--- src/rtl/riscv_pkg.sv ---
// Shared RISC-V core definitions: datapath width, reset vector and the
// fetch packet handed from fetch to decode.
package riscv_pkg;

   localparam int XLEN = 32;
   localparam logic [XLEN-1:0] RESET_VECTOR = 32'h0000_0000;

   typedef struct packed {
      logic [XLEN-1:0] pc;
      logic [XLEN-1:0] instr;
   } fetch_pkt_t;

   function automatic logic [XLEN-1:0] word_align(input logic [XLEN-1:0] addr);
      return addr & ~32'h0000_0003;
   endfunction

endpackage

--- src/rtl/fetch_skid_fifo.sv ---
// Two-entry skid FIFO holding fetched {pc,instr} packets until decode takes them.
// The head entry is presented directly from storage, so it stays stable while stalled.
module fetch_skid_fifo
   import riscv_pkg::*;
(
   input  logic       clk,
   input  logic       rst,
   input  logic       push,
   input  fetch_pkt_t push_data,
   input  logic       pop,
   input  logic       flush,
   output fetch_pkt_t head,
   output logic [1:0] occ
);

   fetch_pkt_t mem [2];
   logic       wr_ptr;
   logic       rd_ptr;
   logic       do_push;
   logic       do_pop;

   // A push into a full FIFO is only legal when the head leaves in the same cycle.
   assign do_pop  = pop && (occ != 2'd0);
   assign do_push = push && ((occ != 2'd2) || do_pop);
   assign head    = mem[rd_ptr];

   always_ff @(posedge clk) begin
      if (do_push) begin
         mem[wr_ptr] <= push_data;
      end
   end

   always_ff @(posedge clk) begin
      if (rst || flush) begin
         wr_ptr <= 1'b0;
         rd_ptr <= 1'b0;
         occ    <= 2'd0;
      end else begin
         if (do_push) begin
            wr_ptr <= ~wr_ptr;
         end
         if (do_pop) begin
            rd_ptr <= ~rd_ptr;
         end
         case ({do_push, do_pop})
            2'b10:   occ <= occ + 2'd1;
            2'b01:   occ <= occ - 2'd1;
            default: occ <= occ;
         endcase
      end
   end

endmodule

--- src/rtl/fetch_unit.sv ---
// Instruction fetch stage: owns the PC, issues one ROM read per cycle under a
// credit limit, and hands {pc,instr} to decode through a skid FIFO.
module fetch_unit
   import riscv_pkg::*;
#(
   parameter logic [XLEN-1:0] RESET_PC   = RESET_VECTOR,
   parameter int              IMEM_BYTES = 4096,
   parameter int              FIFO_DEPTH = 2
) (
   input  logic            clk,
   input  logic            rst,
   output logic            imem_en,
   output logic [XLEN-1:0] imem_pc,
   input  logic [XLEN-1:0] imem_instr,
   input  logic            redirect_valid,
   input  logic [XLEN-1:0] redirect_pc,
   output logic            out_valid,
   input  logic            out_ready,
   output logic [XLEN-1:0] out_pc,
   output logic [XLEN-1:0] out_instr
);

   if (FIFO_DEPTH != 2 || IMEM_BYTES <= 0) begin : g_bad_cfg
      $error("fetch_unit supports only FIFO_DEPTH=2 and a non-empty ROM");
   end

   logic [XLEN-1:0] pc_q;
   logic [XLEN-1:0] req_pc_q;
   logic            inflight_q;
   logic [1:0]      occ;
   fetch_pkt_t      head;
   fetch_pkt_t      push_data;
   logic            pop;
   logic            push;
   logic            issue;
   logic [2:0]      used;
   logic [2:0]      limit;

   // Credits: FIFO entries plus the outstanding read must fit once this cycle's pop leaves.
   assign pop   = out_valid && out_ready;
   assign used  = {1'b0, occ} + {2'b00, inflight_q};
   assign limit = 3'(FIFO_DEPTH) + {2'b00, pop};
   assign issue = !rst && !redirect_valid && (used < limit);

   assign push      = inflight_q && !redirect_valid && !rst;
   assign push_data = '{pc: req_pc_q, instr: imem_instr};

   assign imem_en   = issue;
   assign imem_pc   = rst ? RESET_PC : pc_q;
   assign out_valid = !rst && (occ != 2'd0);
   assign out_pc    = rst ? '0 : head.pc;
   assign out_instr = rst ? '0 : head.instr;

   // A redirect wins over issue; the word returning in that cycle is dropped via push.
   always_ff @(posedge clk) begin
      if (rst) begin
         pc_q       <= RESET_PC;
         req_pc_q   <= RESET_PC;
         inflight_q <= 1'b0;
      end else if (redirect_valid) begin
         pc_q       <= word_align(redirect_pc);
         inflight_q <= 1'b0;
      end else if (issue) begin
         req_pc_q   <= pc_q;
         pc_q       <= pc_q + 32'd4;
         inflight_q <= 1'b1;
      end else begin
         inflight_q <= 1'b0;
      end
   end

   fetch_skid_fifo u_fifo (
      .clk       (clk),
      .rst       (rst),
      .push      (push),
      .push_data (push_data),
      .pop       (pop),
      .flush     (redirect_valid),
      .head      (head),
      .occ       (occ)
   );

endmodule

--- config.mk ---
export PLATFORM = asap7
export DESIGN_NAME = fetch_unit
export DESIGN_NICKNAME = d
export VERILOG_FILES = /design/src/rtl/riscv_pkg.sv /design/src/rtl/fetch_skid_fifo.sv /design/src/rtl/fetch_unit.sv
export SDC_FILE = /design/constraint.sdc
export NUM_CORES = 1
export LEC_CHECK = 0
export ABC_CLOCK_PERIOD_IN_PS = 396
export BUFFER_PORTS_ARGS = -buffer_cell BUFx2_ASAP7_75t_R
export CAP_MARGIN = 20
export CORE_MARGIN = 1.5
export CORE_UTILIZATION = 29
export CORNER = BC
export DETAILED_ROUTE_END_ITERATION = 12
export PLACE_DENSITY = 0.51
export SYNTH_ARGS = -nofsm -noshare
export SYNTH_HDL_FRONTEND = slang
export SYNTH_SLANG_ARGS = --single-unit
--- constraint.sdc ---
# times in ps, capacitances in fF
create_clock -name clk -period 396 [get_ports clk]
set_input_delay 79.2 -clock clk [delete_from_list [all_inputs] [get_ports clk]]
set_output_delay 79.2 -clock clk [all_outputs]
set_load 1 [all_outputs]
--- asap7_excerpts/config.mk ---
# Some lines of asap7/config.mk
# The design's config.mk overrides what is set with ?=.
export DONT_USE_CELLS          = *x1p*_ASAP7* *xp*_ASAP7*
export DONT_USE_CELLS          += SDF* ICG*
export IO_PLACER_H             ?= M4
export IO_PLACER_V             ?= M5
export MIN_ROUTING_LAYER       ?= M2
export MIN_CLK_ROUTING_LAYER   ?= M4
export MAX_ROUTING_LAYER       ?= M7
--- asap7_excerpts/tech.lef ---
# Some lines of asap7/lef/asap7_tech_1x_201209.lef
LAYER M2
  TYPE ROUTING ;
  DIRECTION HORIZONTAL ;
  WIDTH 0.018 ;
  PITCH 0.045 0.036 ;
END M2
LAYER M3
  TYPE ROUTING ;
  DIRECTION VERTICAL ;
  PITCH 0.036 ;
  WIDTH 0.018 ;
END M3
LAYER M4
  TYPE ROUTING ;
  DIRECTION HORIZONTAL ;
  PITCH 0.048 ;
  WIDTH 0.024 ;
END M4
LAYER M5
  TYPE ROUTING ;
  DIRECTION VERTICAL ;
  PITCH 0.048 ;
  WIDTH 0.024 ;
END M5
LAYER M6
  TYPE ROUTING ;
  DIRECTION HORIZONTAL ;
  PITCH 0.064 ;
  WIDTH 0.032 ;
END M6
LAYER M7
  TYPE ROUTING ;
  DIRECTION VERTICAL ;
  PITCH 0.064 ;
  WIDTH 0.032 ;
  TYPE ROUTING ;
  DIRECTION VERTICAL ;
END M7
# Some lines of asap7/lef/asap7sc7p5t_28_R_1x_220121a.lef
SITE asap7sc7p5t
  CLASS CORE ;
  SIZE 0.054 BY 0.270 ;
END asap7sc7p5t
--- asap7_excerpts/setRC.tcl ---
# Some lines of asap7/setRC.tcl
# Resistance in kohm and capacitance in fF, per um of wire. Final timing uses extracted values instead.
set_layer_rc -layer M2 -resistance 4.62311E-02 -capacitance 1.84542E-01
set_layer_rc -layer M3 -resistance 3.63251E-02 -capacitance 1.53955E-01
set_layer_rc -layer M4 -resistance 2.03083E-02 -capacitance 1.89434E-01
set_layer_rc -layer M5 -resistance 1.93005E-02 -capacitance 1.71593E-01
set_layer_rc -layer M6 -resistance 1.18619E-02 -capacitance 1.76146E-01
set_layer_rc -layer M7 -resistance 1.25311E-02 -capacitance 1.47030E-01
set_wire_rc -signal -resistance 3.23151E-02 -capacitance 1.73323E-01
set_wire_rc -clock -resistance 5.13971E-02 -capacitance 1.44549E-01
--- asap7_excerpts/cells.lib ---
/* An excerpt, not the whole library; the values are those that the flow read. Cells: for some kinds
   of gate, the type with the most instances after synthesis of the first run. Some cells of the
   worst setup path after synthesis of the first run are included. Some of that path's arcs have
   their delay table, with only the index points near the path's slews and loads. Of an arc's
   conditions, only those that set its delay on the path are kept. All files have the units and
   conditions of the first. Everything else is left out. */
/* asap7/lib/NLDM/asap7sc7p5t_AO_RVT_FF_nldm_211120.lib.gz */
library (asap7sc7p5t_AO_RVT_FF_nldm_211120) {
  delay_model : table_lookup;
  capacitive_load_unit (1,ff);
  leakage_power_unit : "1pW";
  time_unit : "1ps";
  voltage_unit : "1V";
  nom_temperature : 0;
  nom_voltage : 0.77;
  operating_conditions (PVT_0P77V_0C) {
    process : 1;
    temperature : 0;
    voltage : 0.77;
  }
  lu_table_template (delay_template_7x7_x1) {
    variable_1 : input_net_transition;
    variable_2 : total_output_net_capacitance;
  }
  cell (AO21x1_ASAP7_75t_R) {
    area : 0.08748;
    pin (Y) {
      direction : output;
      function : "(A1 * A2) + (B)";
      timing () {
        related_pin : "B";
        timing_sense : positive_unate;
        timing_type : combinational;
        when : "(!A1 * A2)";
        cell_fall (delay_template_7x7_x1) {
          index_1 ("5, 10, 20");
          index_2 ("2.88, 5.76");
          values ( \
            "20.9613, 27.8794", \
            "22.0666, 28.9953", \
            "24.1997, 31.1317" \
          );
        }
      }
    }
    pin (A1) {
      direction : input;
      capacitance : 0.620008;
      rise_capacitance : 0.620008;
      fall_capacitance : 0.611597;
    }
    pin (A2) {
      direction : input;
      capacitance : 0.634173;
      rise_capacitance : 0.634173;
      fall_capacitance : 0.634001;
    }
    pin (B) {
      direction : input;
      capacitance : 0.634463;
      rise_capacitance : 0.626818;
      fall_capacitance : 0.634463;
    }
  }
}
/* asap7/lib/NLDM/asap7sc7p5t_INVBUF_RVT_FF_nldm_220122.lib.gz */
library (asap7sc7p5t_INVBUF_RVT_FF_nldm_211120) {
  lu_table_template (delay_template_7x7_x1) {
    variable_1 : input_net_transition;
    variable_2 : total_output_net_capacitance;
  }
  cell (BUFx2_ASAP7_75t_R) {
    area : 0.0729;
    leakage_power () {
      value : 86.9786;
    }
    pin (Y) {
      direction : output;
      function : "A";
    }
    pin (A) {
      direction : input;
      capacitance : 0.577042;
      rise_capacitance : 0.577042;
      fall_capacitance : 0.576706;
    }
  }
  cell (BUFx3_ASAP7_75t_R) {
    area : 0.08748;
    pin (Y) {
      direction : output;
      function : "A";
      timing () {
        related_pin : "A";
        timing_sense : positive_unate;
        timing_type : combinational;
        cell_fall (delay_template_7x7_x1) {
          index_1 ("5, 10, 20, 40");
          index_2 ("2.88, 5.76, 11.52");
          values ( \
            "13.7857, 16.5021, 21.2998", \
            "15.4008, 18.1104, 22.91", \
            "18.4813, 21.196, 26.0084", \
            "23.1935, 26.0286, 30.9357" \
          );
        }
      }
    }
    pin (A) {
      direction : input;
      capacitance : 0.693513;
      rise_capacitance : 0.693366;
      fall_capacitance : 0.693513;
    }
  }
  cell (INVx1_ASAP7_75t_R) {
    area : 0.04374;
    leakage_power () {
      value : 32.6162;
    }
    pin (Y) {
      direction : output;
      function : "!A";
    }
    pin (A) {
      direction : input;
      capacitance : 0.683716;
      rise_capacitance : 0.683678;
      fall_capacitance : 0.683716;
    }
  }
  cell (INVx2_ASAP7_75t_R) {
    area : 0.05832;
    pin (Y) {
      direction : output;
      function : "!A";
      timing () {
        related_pin : "A";
        timing_sense : negative_unate;
        timing_type : combinational;
        cell_fall (delay_template_7x7_x1) {
          index_1 ("10, 20, 40, 80");
          index_2 ("2.88, 5.76");
          values ( \
            "7.70026, 11.1566", \
            "9.84565, 14.151", \
            "12.6278, 18.3764", \
            "15.9492, 23.5895" \
          );
        }
      }
    }
    pin (A) {
      direction : input;
      capacitance : 1.32045;
      rise_capacitance : 1.31949;
      fall_capacitance : 1.32045;
    }
  }
}
/* asap7/lib/NLDM/asap7sc7p5t_OA_RVT_FF_nldm_211120.lib.gz */
library (asap7sc7p5t_OA_RVT_FF_nldm_211120) {
  lu_table_template (delay_template_7x7_x1) {
    variable_1 : input_net_transition;
    variable_2 : total_output_net_capacitance;
  }
  cell (OA211x2_ASAP7_75t_R) {
    area : 0.11664;
    leakage_power () {
      value : 109.87;
    }
    pin (Y) {
      direction : output;
      function : "(A1 * B * C) + (A2 * B * C)";
    }
    pin (A1) {
      direction : input;
      capacitance : 0.541166;
      rise_capacitance : 0.536639;
      fall_capacitance : 0.541166;
    }
    pin (A2) {
      direction : input;
      capacitance : 0.570419;
      rise_capacitance : 0.570067;
      fall_capacitance : 0.570419;
    }
    pin (B) {
      direction : input;
      capacitance : 0.437017;
      rise_capacitance : 0.437017;
      fall_capacitance : 0.430291;
    }
    pin (C) {
      direction : input;
      capacitance : 0.447261;
      rise_capacitance : 0.447261;
      fall_capacitance : 0.439142;
    }
  }
  cell (OA21x2_ASAP7_75t_R) {
    area : 0.10206;
    pin (Y) {
      direction : output;
      function : "(A1 * B) + (A2 * B)";
      timing () {
        related_pin : "A2";
        timing_sense : positive_unate;
        timing_type : combinational;
        cell_fall (delay_template_7x7_x1) {
          index_1 ("10, 20");
          index_2 ("1.44, 2.88, 5.76");
          values ( \
            "18.2879, 20.7219, 24.8418", \
            "21.2878, 23.7336, 27.8441" \
          );
        }
      }
    }
    pin (A1) {
      direction : input;
      capacitance : 0.618357;
      rise_capacitance : 0.61012;
      fall_capacitance : 0.618357;
    }
    pin (A2) {
      direction : input;
      capacitance : 0.64849;
      rise_capacitance : 0.64849;
      fall_capacitance : 0.648421;
    }
    pin (B) {
      direction : input;
      capacitance : 0.636321;
      rise_capacitance : 0.636321;
      fall_capacitance : 0.629252;
    }
  }
}
/* asap7/lib/NLDM/asap7sc7p5t_SIMPLE_RVT_FF_nldm_211120.lib.gz */
library (asap7sc7p5t_SIMPLE_RVT_FF_nldm_250407) {
  lu_table_template (delay_template_7x7) {
    variable_1 : input_net_transition;
    variable_2 : total_output_net_capacitance;
  }
  cell (NAND2x1_ASAP7_75t_R) {
    area : 0.08748;
    cell_leakage_power : 73.0228;
    leakage_power () {
      value : 73.0228;
    }
    pin (Y) {
      direction : output;
      function : "(!A) + (!B)";
    }
    pin (A) {
      direction : input;
      capacitance : 1.07898;
      rise_capacitance : 1.07898;
      fall_capacitance : 1.04531;
    }
    pin (B) {
      direction : input;
      capacitance : 1.08055;
      rise_capacitance : 1.07894;
      fall_capacitance : 1.08055;
    }
  }
  cell (NAND2x2_ASAP7_75t_R) {
    area : 0.1458;
    pin (Y) {
      direction : output;
      function : "(!A) + (!B)";
      timing () {
        related_pin : "B";
        timing_sense : negative_unate;
        timing_type : combinational;
        cell_rise (delay_template_7x7) {
          index_1 ("10, 20");
          index_2 ("1.44, 2.88, 5.76, 11.52");
          values ( \
            "7.92297, 10.0419, 14.0515, 21.8378", \
            "10.1703, 12.9648, 17.418, 25.23" \
          );
        }
      }
    }
    pin (A) {
      direction : input;
      capacitance : 2.09909;
      rise_capacitance : 2.09909;
      fall_capacitance : 2.03619;
    }
    pin (B) {
      direction : input;
      capacitance : 2.22176;
      rise_capacitance : 2.21795;
      fall_capacitance : 2.22176;
    }
  }
}
/* asap7/lib/NLDM/asap7sc7p5t_SEQ_RVT_FF_nldm_220123.lib */
library (asap7sc7p5t_SEQ_RVT_FF_nldm_220123) {
  cell (DFFHQNx1_ASAP7_75t_R) {
    area : 0.2916;
    leakage_power () {
      value : 150.698;
    }
    pin (QN) {
      direction : output;
      function : "IQN";
    }
    pin (CLK) {
      direction : input;
      capacitance : 0.52201;
      rise_capacitance : 0.517449;
      fall_capacitance : 0.52201;
    }
    pin (D) {
      direction : input;
      capacitance : 0.62135;
      rise_capacitance : 0.62135;
      fall_capacitance : 0.619256;
    }
    ff (IQN,IQNN) {
      clocked_on : "CLK";
      next_state : "!D";
    }
  }
}
# Yosys cells after proc, flatten, opt, wreduce, memory -nomap -nowiden
# Memory sizes are Yosys's and may differ from the RTL's. A register that Yosys moved wholly into a read port is not among the register bits.
# Index checks and enable logic that the tools add are counted.
[classes]
n_mux = 11
bitwise = 3
n_reduce_logical = 17
n_addsub = 5
n_eq_ne = 3
n_lt_le_gt_ge = 1
[ops]
columns = ["cell", "n"]
rows = [
  ["2-to-1 mux 32 bit", 5],
  ["adder 32 x 3 -> 32 bit (second input constant)", 1],
  ["logical AND 1 bit", 8],
  ["nonzero test 2 bit", 3],
  ["2-to-1 mux 1 bit", 5],
  ["case mux 2 bit (2 select lines)", 1],
  ["adder 2 x 1 -> 3 bit", 1],
  ["adder 2 x 1 -> 3 bit (first input constant)", 1],
  ["< comparator 3 bit", 1],
  ["NOT 1 bit", 3],
  ["adder 2 x 1 -> 2 bit (second input constant)", 1],
  ["== test 2 x 1 -> 1 bit (second input constant)", 1],
  ["== test 2 bit (second input constant)", 1],
  ["zero test 1 bit", 2],
  ["logical OR 1 bit", 2],
  ["inequality test 2 bit (second input constant)", 1],
  ["AND reduction 2 bit", 1],
  ["OR reduction 2 bit", 1],
  ["subtractor 2 x 1 -> 2 bit (second input constant)", 1],
]
[totals]
out_inout_bits = 98
word_cells = 48
mem_count = 1
mem_bits_rw = 128
regBits = 69
inputBits = 68
[mem_list]
columns = ["name", "depth", "word_bits", "read_ports", "rd_clocked_by_memory_dff", "write_ports", "line_no", "rtl"]
rows = [
  ["u_fifo.mem", 2, 64, 1, 1, 1, "fetch_skid_fifo.sv:16", "fetch_pkt_t mem [2];"],
]

# Depth between registers and ports, before layout
# Gate-level depths: netlist of the first run.
[depth]
word_depth = 8
mapped_depth = 8
depth_no_buf = 6

# Cells and area by module
# A second synthesis of the first run with hierarchy kept.
[hier_totals]
hier_cells = 1146
hier_area_um2 = 140.916
[modules_own_cells]
columns = ["mod", "cells_per_inst", "instances", "area_each_um2", "seq_area_each_um2"]
rows = [
  ["fetch_skid_fifo", 656, 1, 85.162, 38.783],
  ["fetch_unit", 490, 1, 55.754, 17.788],
]

# Worst setup path after synthesis of the first run
# Ideal clock, no wire load.
[synth_path]
path_kind = "input -> output"
from = "in out_ready"
to = "out imem_en"
path_stages = 7
setup_slack_ps = 112.1
required_time_ps = 316.8
arrival_time_ps = 204.7
path_buffers = 3
path_cell_list = "BUFx3 -> OA21x2 -> AO21x1 -> NAND2x2 -> INVx2 -> BUFx3 -> BUFx3"
[synth_between]
elab_chain_len = 4
[synth_lines]
columns = ["item", "line_no", "rtl"]
rows = [
  ["start, declared", "fetch_unit.sv:18", "input logic out_ready,"],
  ["logical AND 1 bit", "fetch_unit.sv:40", "assign pop = out_valid && out_ready;"],
  ["adder 2 x 1 -> 3 bit", "fetch_unit.sv:42", "assign limit = 3'(FIFO_DEPTH) + {2'b00, pop};"],
  ["< comparator 3 bit", "fetch_unit.sv:43", "assign issue = !rst && !redirect_valid && (used < limit);"],
  ["logical AND 1 bit", "fetch_unit.sv:43", ""],
  ["end, declared", "fetch_unit.sv:12", "output logic imem_en,"],
]
# No other way between the ends.

# The excerpt's cells in the synthesized netlist of the first run
[synth_cells_by_type]
columns = ["cell_type", "n", "area_um2"]
rows = [
  ["DFFHQNx1", 190, 55.404],
  ["NAND2x1", 130, 11.372],
  ["INVx1", 103, 4.505],
  ["OA211x2", 92, 10.731],
  ["BUFx2", 86, 6.269],
  ["AO21x1", 80, 6.998],
  ["OA21x2", 47, 4.797],
  ["BUFx3", 6, 0.525],
  ["NAND2x2", 1, 0.146],
  ["INVx2", 1, 0.058],
  ["other types (22)", 299, 30.428],
  ["total", 1035, 131.235],
]

# Slew, load and delay along the worst setup path after synthesis of the first run
# Ideal clock, no wire load.
[synth_launch]
path_kind = "input -> output"
port_arrival_ps = 79.2
[synth_arcs]
columns = ["cell_type", "pins", "edge_in_out", "input_slew_ps", "fanout", "output_load_fF", "arc_delay_ps", "out_arrival_ps"]
rows = [
  ["BUFx3", "A -> Y", "fall -> fall", 0.0, 8, 5.64, 14.8, 94.0],
  ["OA21x2", "A2 -> Y", "fall -> fall", 12.6, 2, 1.87, 19.8, 113.8],
  ["AO21x1", "B -> Y", "fall -> fall", 9.7, 3, 3.29, 23.0, 136.8],
  ["NAND2x2", "B -> Y", "fall -> rise", 19.6, 7, 4.37, 15.1, 151.9],
  ["INVx2", "A -> Y", "rise -> fall", 20.2, 8, 4.83, 12.8, 164.7],
  ["BUFx3", "A -> Y", "fall -> fall", 16.1, 10, 5.65, 19.9, 184.6],
  ["BUFx3", "A -> Y", "fall -> fall", 12.7, 10, 7.17, 20.1, 204.7],
]
[synth_path_end]
arrival_time_ps = 204.7
required_time_ps = 316.8
setup_slack_ps = 112.1

==> results of run 1 <==
==> worst reg2reg max path, stage delays in order (launching register included) <==
cell	delay [ps]
DFFHQNx1	59
OR5x1	50
OR3x1	46
OR4x1	40
AOI211x1	12
OA21x2	20
==> final timing paths <==
check                         startpoint                           to  slack (ps)  depth (start not counted)
max                            flip-flop                out_instr[17]          47                          3
min                       imem_instr[12]  u_fifo.mem[0][12]$_DFFE_PP_          23                          2
max reg2reg         pc_q[3]$_SDFFE_PP0P_        pc_q[25]$_SDFFE_PP0P_         159                          5
min reg2reg  u_fifo.mem[0][35]$_DFFE_PP_  u_fifo.mem[0][35]$_DFFE_PP_          38                          1
==> metrics by stage <==
step | power, mW | instances | area [um^2] | hold slack, ps | util [%]
global route | 2.03 | 1308 | 149 | 16.4 | 33.2
global placement | 1.29 | 1276 | 142 | 37.2 | 31.8
detailed placement | 1.29 | 1276 | 142 | 37.6 | 31.8
finish | 1.97 | 1308 | 149 | 23.4 | 33.2
CTS | 1.99 | 1308 | 149 | 18.7 | 33.2
floorplan | 1.21 | 1038 | 131 | 36.5 | -
==> layer usage <==
metal  vias to the layer above  GRT usage, %  wire [um]
M1                        3653             -          -
M2                        4758          15.2       1400
M3                         408          10.7       1250
M4                          78          3.26        280
M5                           0          1.71         89
M6                           0             0          0
M7                           -             0          0
==> final cells by class <==
| type | count | area (um^2) |
|---|---|---|
| inverters | 104 | 4.58 |
| clock buffers | 25 | 5.57 |
| well taps | 156 | 4.55 |
| tie cells | 4 | 0.175 |
| multi-input cells | 644 | 64.0 |
| repair buffers | 178 | 13.6 |
| fillers | 2128 | 298 |
| flip-flops and latches | 190 | 55.4 |
| clock inverters | 7 | 0.671 |
==> registers in the layout (all words and copies together), names as in the netlist, named ones only <==
signal,flops
u_fifo.wr_ptr,1
req_pc_q,30
u_fifo.mem,124
u_fifo.occ,2
inflight_q,1
pc_q,30
u_fifo.rd_ptr,1
==> logic make-up after synthesis <==
logic type	synth area share [%]
other	0.0333
buffers and inverters	9.08
xor gates and xnor gates	0.489
and+or+nand+nor	22.5
AOI/OAI and AO/OA	25.7
DFF	42.2
==> synth_stat cells <==
cell,instances
AND3x1,4
NOR2x1,85
INVx2,1
AO31x2,1
AOI221x1,1
OR3x1,18
BUFx6f,3
BUFx4f,1
AOI21x1,36
AO22x2,1
BUFx2,86
AO222x2,1
TIELOx1,1
AOI211x1,5
AO22x1,20
INVx1,103
OR5x1,2
OA211x2,92
OR4x1,20
NAND2x1,130
OAI21x1,5
DFFHQNx1,190
BUFx3,6
NAND2x2,1
OR2x2,8
OA21x2,47
XNOR2x2,1
AO21x1,80
XOR2x2,3
AO32x1,17
AOI22x1,1
AND2x2,65
==> power groups by stage <==
| stage | clock (mW) | combinational (mW) | sequential (mW) |
|---|---|---|---|
| final | 0.705 | 0.330 | 0.938 |
| after global routing | 0.740 | 0.352 | 0.944 |
| after CTS | 0.719 | 0.335 | 0.939 |
| after detailed placement | 0 | 0.333 | 0.961 |
| after global placement | 0 | 0.332 | 0.961 |
| after floorplan | 0 | 0.267 | 0.944 |
==> qor_table.md, run 1 <==
| Parameter | Value |
|---|---|
| Outcome | finished clean |
| Layout overhead on the synthesized area | 13.2% |
| Number of inserted diodes | 0 |
| Number of CTS-inserted buffers | 17 |
| Path type of the worst setup path | flip-flop to output port |
| Total number of placement rows | 78 |
| Mean cell area of the mapped netlist | 0.127 um^2 |
| WP data arrival | 269 ps |
| Number of nets at the end of the flow | 1207 |
| GP Congestion | 0.518 |
| # port buffers | 159 |
| Post-cts repair resize count | 0 |
| Post-detailed-route wirelength per cell | 2.31 um |
| Chain of cells forming the critical path | BUFx6f -> OA211x2 -> BUFx2 |
| Total gr overflow | 0 |
| Worst slack at placement | 95.9 ps |
| Core region area | 447 um^2 |
| CP Data Required Time | 317 ps |
| Chip Width | 24.3 um |
| Initial Util | 29.4% |
| Sum of routed wire length over all layers | 3020 um |
| Final worst clock skew | 5.10 ps |
| Number of primary I/O pins | 166 |
| Nature of the critical path startpoint | flip-flop |
| Max-cap violations | 0 |
| Top cell type's share of synthesized area | 42.2% |
| Most frequent cells in the layout | 189 x DFFHQNx1, 160 x BUFx2, 130 x NAND2x1, 102 x INVx1, 92 x OA211x2 |
| Worst path slowest cell | DFFHQNx3 |
| Final setup vio count | 0 |
| Vias per cell | 6.80 |
| Antenna violation net count after detailed routing | 0 |
| Number of hold buffers added after CTS | 0 |
| IR Drop Worst-Case VDD | 0.00655 V |
| Fin crit period | 349 ps |
| Final worst-path cycle share | 88.0% |
| Number of violations reported at the end of detailed-routing iteration 0 | 211 |
| Register bit count reported by yosys | 190 |
| Total negative setup slack | 0 ps |
| Cell chosen for the clock root | BUFx4 |
| Setup Buffers After CTS | 0 |
| Kind of end point of the critical path | output port |
| Switching part of the total power | 25.6% |
| Clock transition at path regs | 15 ps |
| Peak Freq | 2870 MHz |
| Max Transition Viols Final | 0 |
| Slew @ Worst Pin | 146 ps |
| Worst setup slack after layout | 47.4 ps |
| Gate count of the mapped netlist | 1035 |
| Setup repair after global routing missed its margin | false |
| Number of global-route vias before repair | 8198 |
| Share of cells above drive strength 1 | 37.8% |
| Drt drc | 0 |
| TritonCTS Sinks | 190 |
| Largest delay share family, worst path | flip-flops |
| Maximum root-to-sink buffer count | 2 |
| Synth area leader | DFFHQNx1 |
| Total net switching power | 506 uW |
| Fraction of power consumed by combinational cells | 16.7% |
| Commonest non-fill, non-tap cell in the layout | DFFHQNx1 |
| Top area cells in the synthesized netlist | DFFHQNx1 42%, NAND2x1 8.7%, OA211x2 8.2% |
| Seq pwr share | 47.5% |
| Crit-path max FO | 50 |
| Number of levels the H-tree was split into | 4 |
| Die Area | 589 um^2 |
| Global Route Usage Sum | 6.25% |
| Path category of the worst min-delay check | input pin to flip-flop |
| Part of the power in the clock network | 35.7% |
| Library cells used by synthesis | 32 |
| Critical Path Max Stage Delay | 78 ps |
| Via count | 8897 |
| Pin count of the biggest net entering global routing | 51 |
| Sequential element share of the synthesized area | 42.2% |
| CP bufs+invs | 2 |
| HPWL reported at the end of detailed placement | 2120 um |
| Chip height | 24.3 um |
| Source-to-sink clock delay at the later pin of the worst-skew pair | 68 ps |
| Mapped cell area | 131 um^2 |
| Internal power | 1.47 mW |
| First-pass GRT wire length | 4620 um |
| Power per cell area | 13300 nW/um^2 |
| Clock tree from TritonCTS | built |
| Static power due to leakage | 90.5 nW |
| Count of warnings emitted by yosys | 1 |
| Hold violation total from the final report | 0 |
| DR pass1 iterations | 4 |
| Relative max-transition margin | 54.3% |
No activity file was read; power rests on OpenSTA's default activity.
==> run 2, diff against run 1 <==
- BUFFER_PORTS_ARGS: -buffer_cell BUFx2_ASAP7_75t_R -> -buffer_cell BUFx3_ASAP7_75t_R
- CORE_ASPECT_RATIO: default -> 0.8
- CORE_UTILIZATION: 29 -> 48
- PLACE_DENSITY: 0.51 -> 0.74
==> qor_table.md, run 2 (synthesis gave the netlist of run 1 again) <==
| Parameter | Value | Change |
|---|---|---|
| CP Data Required Time | 317 ps | about the same |
| Core utilization of the finished layout | 55.1% | +22 points |
| Pin count of the biggest net entering global routing | 62 | +22% |
| Drt drc | 0 | unchanged |
| Hold violation total from the final report | 0 | unchanged |
| GP Congestion | 0.558 | +7.6% |
| WP data arrival | 254 ps | -16 ps |
| IR Drop Worst-Case VDD | 0.00400 V | -39% |
| First-pass GRT wire length | 4190 um | -9.4% |
| Chip height | 17.8 um | -27% |
| Total number of placement rows | 54 | -31% |
| Clock transition at path regs | 15 ps | about the same |
| Maximum root-to-sink buffer count | 2 | unchanged |
| Layout overhead on the synthesized area | 13.1% | about the same |
| Vias per cell | 7.15 | +5.2% |
| Commonest non-fill, non-tap cell in the layout | DFFHQNx1 |  |
| Startpoint of the lowest-slack register-to-register path | pc_q[3]$_SDFFE_PP0P_ |  |
| Number of hold buffers added after CTS | 0 | unchanged |
| Number of inserted diodes | 0 | unchanged |
| Max-cap violations | 0 | unchanged |
| Final setup vio count | 0 | unchanged |
| Via count | 8991 | +1.1% |
| Number of cells on the worst reg-to-reg path | 5 | unchanged |
| Source-to-sink clock delay at the later pin of the worst-skew pair | 64 ps | -3 ps |
| Final worst-path cycle share | 84.1% | -4.0 points |
| Largest register by flop count | u_fifo.mem |  |
| Area occupied by registers | 55.4 um^2 | unchanged |
| Clock tree from TritonCTS | built |  |
| Setup Buffers After CTS | 0 | unchanged |
| Path type of the worst setup path | flip-flop to output port |  |
| # port buffers | 159 | unchanged |
| Worst reg2reg setup slack | 162 ps | +3 ps |
| Post-detailed-route wirelength per cell | 2.09 um | -9.6% |
| Total negative setup slack | 0 ps | unchanged |
| Worst setup slack after layout | 63.1 ps | +15.7 ps |
| End point of the critical path | out_instr[23] |  |
| Relative max-transition margin | 59.2% | +4.9 points |
| Highest metal used | M5 |  |
| Path category of the worst min-delay check | input pin to flip-flop |  |
| Total gr overflow | 0 | unchanged |
| DR pass1 iterations | 5 | +1 |
| Number of violations reported at the end of detailed-routing iteration 0 | 201 | -4.7% |
| Core region area | 269 um^2 | -40% |
| HPWL reported at the end of detailed placement | 1850 um | -12% |
| Number of global-route vias before repair | 8228 | +0.37% |
| Number of nets at the end of the flow | 1204 | -0.25% |
| Cell chosen for the clock root | BUFx4 |  |
| Chip Width | 21.5 um | -11% |
| Sum of routed wire length over all layers | 2620 um | -13% |
| Largest regs | u_fifo.mem x124, pc_q x30, req_pc_q x30 |  |
| Setup repair after global routing missed its margin | false |  |
| Crit-path max FO | 46 | -8.0% |
| Initial Util | 48.7% | +19 points |
| Share of cells above drive strength 1 | 37.6% | -0.16 points |
| Static power due to leakage | 93.0 nW | +2.7% |
| Slew @ Worst Pin | 131 ps | -15.6 ps |
| Most frequent cells in the layout | 189 x DFFHQNx1, 168 x BUFx3, 130 x NAND2x1, 102 x INVx1, 92 x OA211x2 |  |
| Number of levels the H-tree was split into | 4 | unchanged |
| Routed length on M2 | 1070 um | -23% |
| Global Route Usage Sum | 8.36% | +2.1 points |
| Outcome | finished clean |  |
| Number of filler cells placed in the layout | 1409 | -34% |
| Number of primary I/O pins | 166 | unchanged |
| Combined area of the multi-input logic cells | 64.0 um^2 | unchanged |
| Routed length on M4 | 245 um | -13% |
| Critical R2R Capture | pc_q[25]$_SDFFE_PP0P_ |  |
| Max Transition Viols Final | 0 | unchanged |
| Die Area | 382 um^2 | -35% |
| Fin crit period | 333 ps | -15.7 ps |
| Flip-flop count of the largest register after layout | 124 | unchanged |
| Nature of the critical path startpoint | flip-flop |  |
| M3 wire length | 1200 um | -4.3% |
| Final worst clock skew | 4.31 ps | -0.786 ps |
| Peak Freq | 3000 MHz | +4.7% |
| TritonCTS Sinks | 190 | unchanged |
| Power per cell area | 12700 nW/um^2 | -4.1% |
| Worst slack at placement | 102 ps | +5.66 ps |
| Antenna violation net count after detailed routing | 0 | unchanged |
| Number of CTS-inserted buffers | 17 | unchanged |
| Kind of end point of the critical path | output port |  |
| Post-cts repair resize count | 0 | unchanged |
-- run 2: area by class of cell --
cell class	count	area share, %
clock buffers	23	2.92
repair buffers	175	10.6
flip-flops and latches	190	37.3
multi-input cells	644	43.1
clock inverters	9	0.737
inverters	104	3.08
well taps	108	2.12
tie cells	4	0.118
-- run 2: critical path, cell delays in order, from the launching register on --
cell      delay (ps)
DFFHQNx3          86
BUFx6f            41
NAND2x1           14
OA211x2           21
BUFx3             13
-- run 2: how the worst min path moves through the flow --
stage	startpoint	endpoint	slack, ps	cells past startpoint
after global routing	redirect_pc[15]	pc_q[15]$_SDFFE_PP0P_	22	3
after global placement	u_fifo.mem[0][36]$_DFFE_PP_	u_fifo.mem[0][36]$_DFFE_PP_	37	1
final	redirect_pc[15]	pc_q[15]$_SDFFE_PP0P_	27	3
after detailed placement	u_fifo.mem[0][48]$_DFFE_PP_	u_fifo.mem[0][48]$_DFFE_PP_	38	1
after CTS	rst	pc_q[9]$_SDFFE_PP0P_	25	2
after floorplan	u_fifo.mem[0][35]$_DFFE_PP_	u_fifo.mem[0][35]$_DFFE_PP_	37	1
-- run 2: stage by stage --
step	area (um^2)	power [mW]	hold slack, ps	std cells
after floorplan	131	1.21	36.5	1038
after global placement	143	1.31	37.1	1225
after global routing	148	1.94	22.2	1257
after detailed placement	143	1.31	37.6	1225
final	148	1.89	26.7	1257
after CTS	148	1.90	24.6	1257
-- run 2: report_power, final --
part	internal (mW)	total (mW)	leakage (nW)	switching [mW]
clock	0.318	0.604	4.76	0.286
combinational	0.216	0.348	58.1	0.132
sequential	0.858	0.938	30.1	0.0800
total	1.39	1.89	93.0	0.498
-- run 2: per-layer routing --
layer  GRT usage, %  vias to the layer above
M6                0                        0
M3             15.5                      448
M2             20.0                     4772
M5             2.47                        0
M4             3.08                      124
M7                0                        -
M1                -                     3647
==> run 3, diff against run 2 <==
- ABC_CLOCK_PERIOD_IN_PS: 396 -> 315
- clock period: 396 -> 315 ps (I/O delays scaled with it)
==> qor_table.md, run 3 (synthesis gave the netlist of run 1 again) <==
| Parameter | Value | Change |
|---|---|---|
| Outcome | finished clean |  |
| WP data arrival | 237 ps | -16 ps |
| Peak Freq | 3330 MHz |  |
| Total gr overflow | 0 | unchanged |
| Via count | 9147 | +1.7% |
| Most frequent cells in the layout | 189 x DFFHQNx1, 170 x BUFx3, 130 x NAND2x1, 102 x INVx1, 92 x OA211x2 |  |
| # port buffers | 159 | unchanged |
| Vias per cell | 7.27 | +1.6% |
| Clock tree from TritonCTS | built |  |
| Drt drc | 0 | unchanged |
| Die Area | 382 um^2 | unchanged |
| Internal power | 1.80 mW | +30% |
| Post-detailed-route wirelength per cell | 2.12 um | +1.9% |
| Flip-flop count of the largest register after layout | 124 | unchanged |
| TritonCTS Sinks | 190 | unchanged |
| GP Congestion | 0.548 | -1.7% |
| Final worst-path cycle share | 95.4% |  |
| Global Route Usage Sum | 8.40% | +0.038 points |
| Max Transition Viols Final | 0 | unchanged |
| Chip height | 17.8 um | unchanged |
| Nature of the critical path startpoint | flip-flop |  |
| Maximum root-to-sink buffer count | 2 | unchanged |
| Path type of the worst setup path | flip-flop to output port |  |
| DR pass1 iterations | 4 | -1 |
| Core utilization of the finished layout | 55.4% | +0.24 points |
| Switching part of the total power | 25.4% | -0.93 points |
| Number of CTS-inserted buffers | 17 | unchanged |
| Cell chosen for the clock root | BUFx4 |  |
| Max-cap violations | 0 | unchanged |
| Number of global-route vias before repair | 8207 | -0.26% |
| Fin crit period | 300 ps |  |
| Core region area | 269 um^2 | unchanged |
| Number of primary I/O pins | 166 | unchanged |
| Pin count of the biggest net entering global routing | 64 | +3.2% |
| Layout overhead on the synthesized area | 13.6% |  |
| First-pass GRT wire length | 4220 um | +0.72% |
| Antenna violation net count after detailed routing | 0 | unchanged |
| Total net switching power | 615 uW | +24% |
| Source-to-sink clock delay at the later pin of the worst-skew pair | 65 ps | about the same |
| Final worst clock skew | 5.36 ps | +1.05 ps |
| Part of the power in the clock network | 33.1% | +1.1 points |
| Setup Buffers After CTS | 0 | unchanged |
| Slew @ Worst Pin | 127 ps | -3.52 ps |
| Number of levels the H-tree was split into | 4 | unchanged |
| Post-layout power | 2.42 mW | +28% |
| Final std cell area, no fill | 149 um^2 | +0.43% |
| CP Data Required Time | 252 ps | -65 ps |
| Largest register by flop count | u_fifo.mem |  |
| Commonest non-fill, non-tap cell in the layout | DFFHQNx1 |  |
| Crit-path max FO | 24 | -48% |
| Initial Util | 48.7% | unchanged |
| Fraction of power consumed by combinational cells | 18.2% | -0.2 points |
| Relative max-transition margin | 60.3% | +1.1 points |
| Sum of routed wire length over all layers | 2670 um | +2.0% |
| Hold violation total from the final report | 0 | unchanged |
| Seq pwr share | 48.7% | -0.9 points |
| Power per cell area | 16200 nW/um^2 | +27% |
| Worst slack at placement | 46.2 ps | -55.4 ps |
| Share of cells above drive strength 1 | 37.7% | +0.11 points |
| Static power due to leakage | 93.7 nW | +0.69% |
| Path category of the worst min-delay check | input pin to flip-flop |  |
| Total number of placement rows | 54 | unchanged |
| Number of nets at the end of the flow | 1207 | +0.25% |
| Largest regs | u_fifo.mem x124, pc_q x30, req_pc_q x30 |  |
| IR Drop Worst-Case VDD | 0.00506 V | +27% |
| Number of inserted diodes | 0 | unchanged |
| Clock transition at path regs | 14 ps | about the same |
| Post-cts repair resize count | 0 | unchanged |
| Placed Instance Area | 143 um^2 | +0.22% |
| Kind of end point of the critical path | output port |  |
| Worst setup slack after layout | 14.5 ps | -48.6 ps |
| Final setup vio count | 0 | unchanged |
| HPWL reported at the end of detailed placement | 1880 um | +1.7% |
| Chip Width | 21.5 um | unchanged |
| Total negative setup slack | 0 ps | unchanged |
| Setup repair after global routing missed its margin | false |  |
| Number of hold buffers added after CTS | 0 | unchanged |
| Number of violations reported at the end of detailed-routing iteration 0 | 232 | +15% |
==> run 3: cell count changes in the layout (fill, tap and decap cells not counted) <==
cell,delta
BUFx12,-2
BUFx24,+2
BUFx3,+2
BUFx4f,+3
BUFx6f,+1
INVx3,+1
INVx5,-5
==> run 3: final cells by class <==
cell class                      count  area (um^2)
Fill cell                        1426          120
Multi-Input combinational cell    644         64.0
Sequential cell                   190         55.4
Timing Repair Buffer              178         16.0
Clock buffer                       26         5.09
Inverter                          104         4.58
Tap cell                          108         3.15
Clock inverter                      5        0.656
Tie cell                            4        0.175
==> run 3: final timing paths <==
kind	endpoint	start	slack, ps	cells after the start
max	imem_en	u_fifo.occ[0]$_SDFFE_PP0P_	15	5
min	u_fifo.mem[0][22]$_DFFE_PP_	imem_instr[22]	11	2
max reg2reg	pc_q[25]$_SDFFE_PP0P_	pc_q[3]$_SDFFE_PP0P_	82	5
min reg2reg	u_fifo.mem[0][48]$_DFFE_PP_	u_fifo.mem[0][48]$_DFFE_PP_	37	1
==> run 3: metrics by stage <==
step | hold WS, ps | instances
finish | 11.1 | 1259
global route | 5.97 | 1259
CTS | 6.84 | 1259
detailed placement | 37.6 | 1228
global placement | 37.3 | 1228
floorplan | 36.5 | 1038
==> run 3: power groups by stage <==
stage | clock network [mW] | registers, mW | logic [mW]
after global routing | 0.838 | 1.19 | 0.463
after CTS | 0.811 | 1.18 | 0.444
final | 0.801 | 1.18 | 0.440
after global placement | 0 | 1.21 | 0.439
after detailed placement | 0 | 1.21 | 0.442
after floorplan | 0 | 1.19 | 0.336
==> run 3: critical path, cell delays in order, from the launching register on <==
cell and delay [ps]:
DFFHQNx1 52, AO21x1 26, AO21x1 24, NAND2x2 12
INVx2 32, BUFx3 25
==> run 3: routing by layer <==
| metal | track usage [%] | routed length [um] |
|---|---|---|
| M7 | 0 | 0 |
| M6 | 0 | 0 |
| M5 | 2.25 | 100 |
| M4 | 3.58 | 258 |
| M3 | 15.5 | 1220 |
| M2 | 20.0 | 1100 |
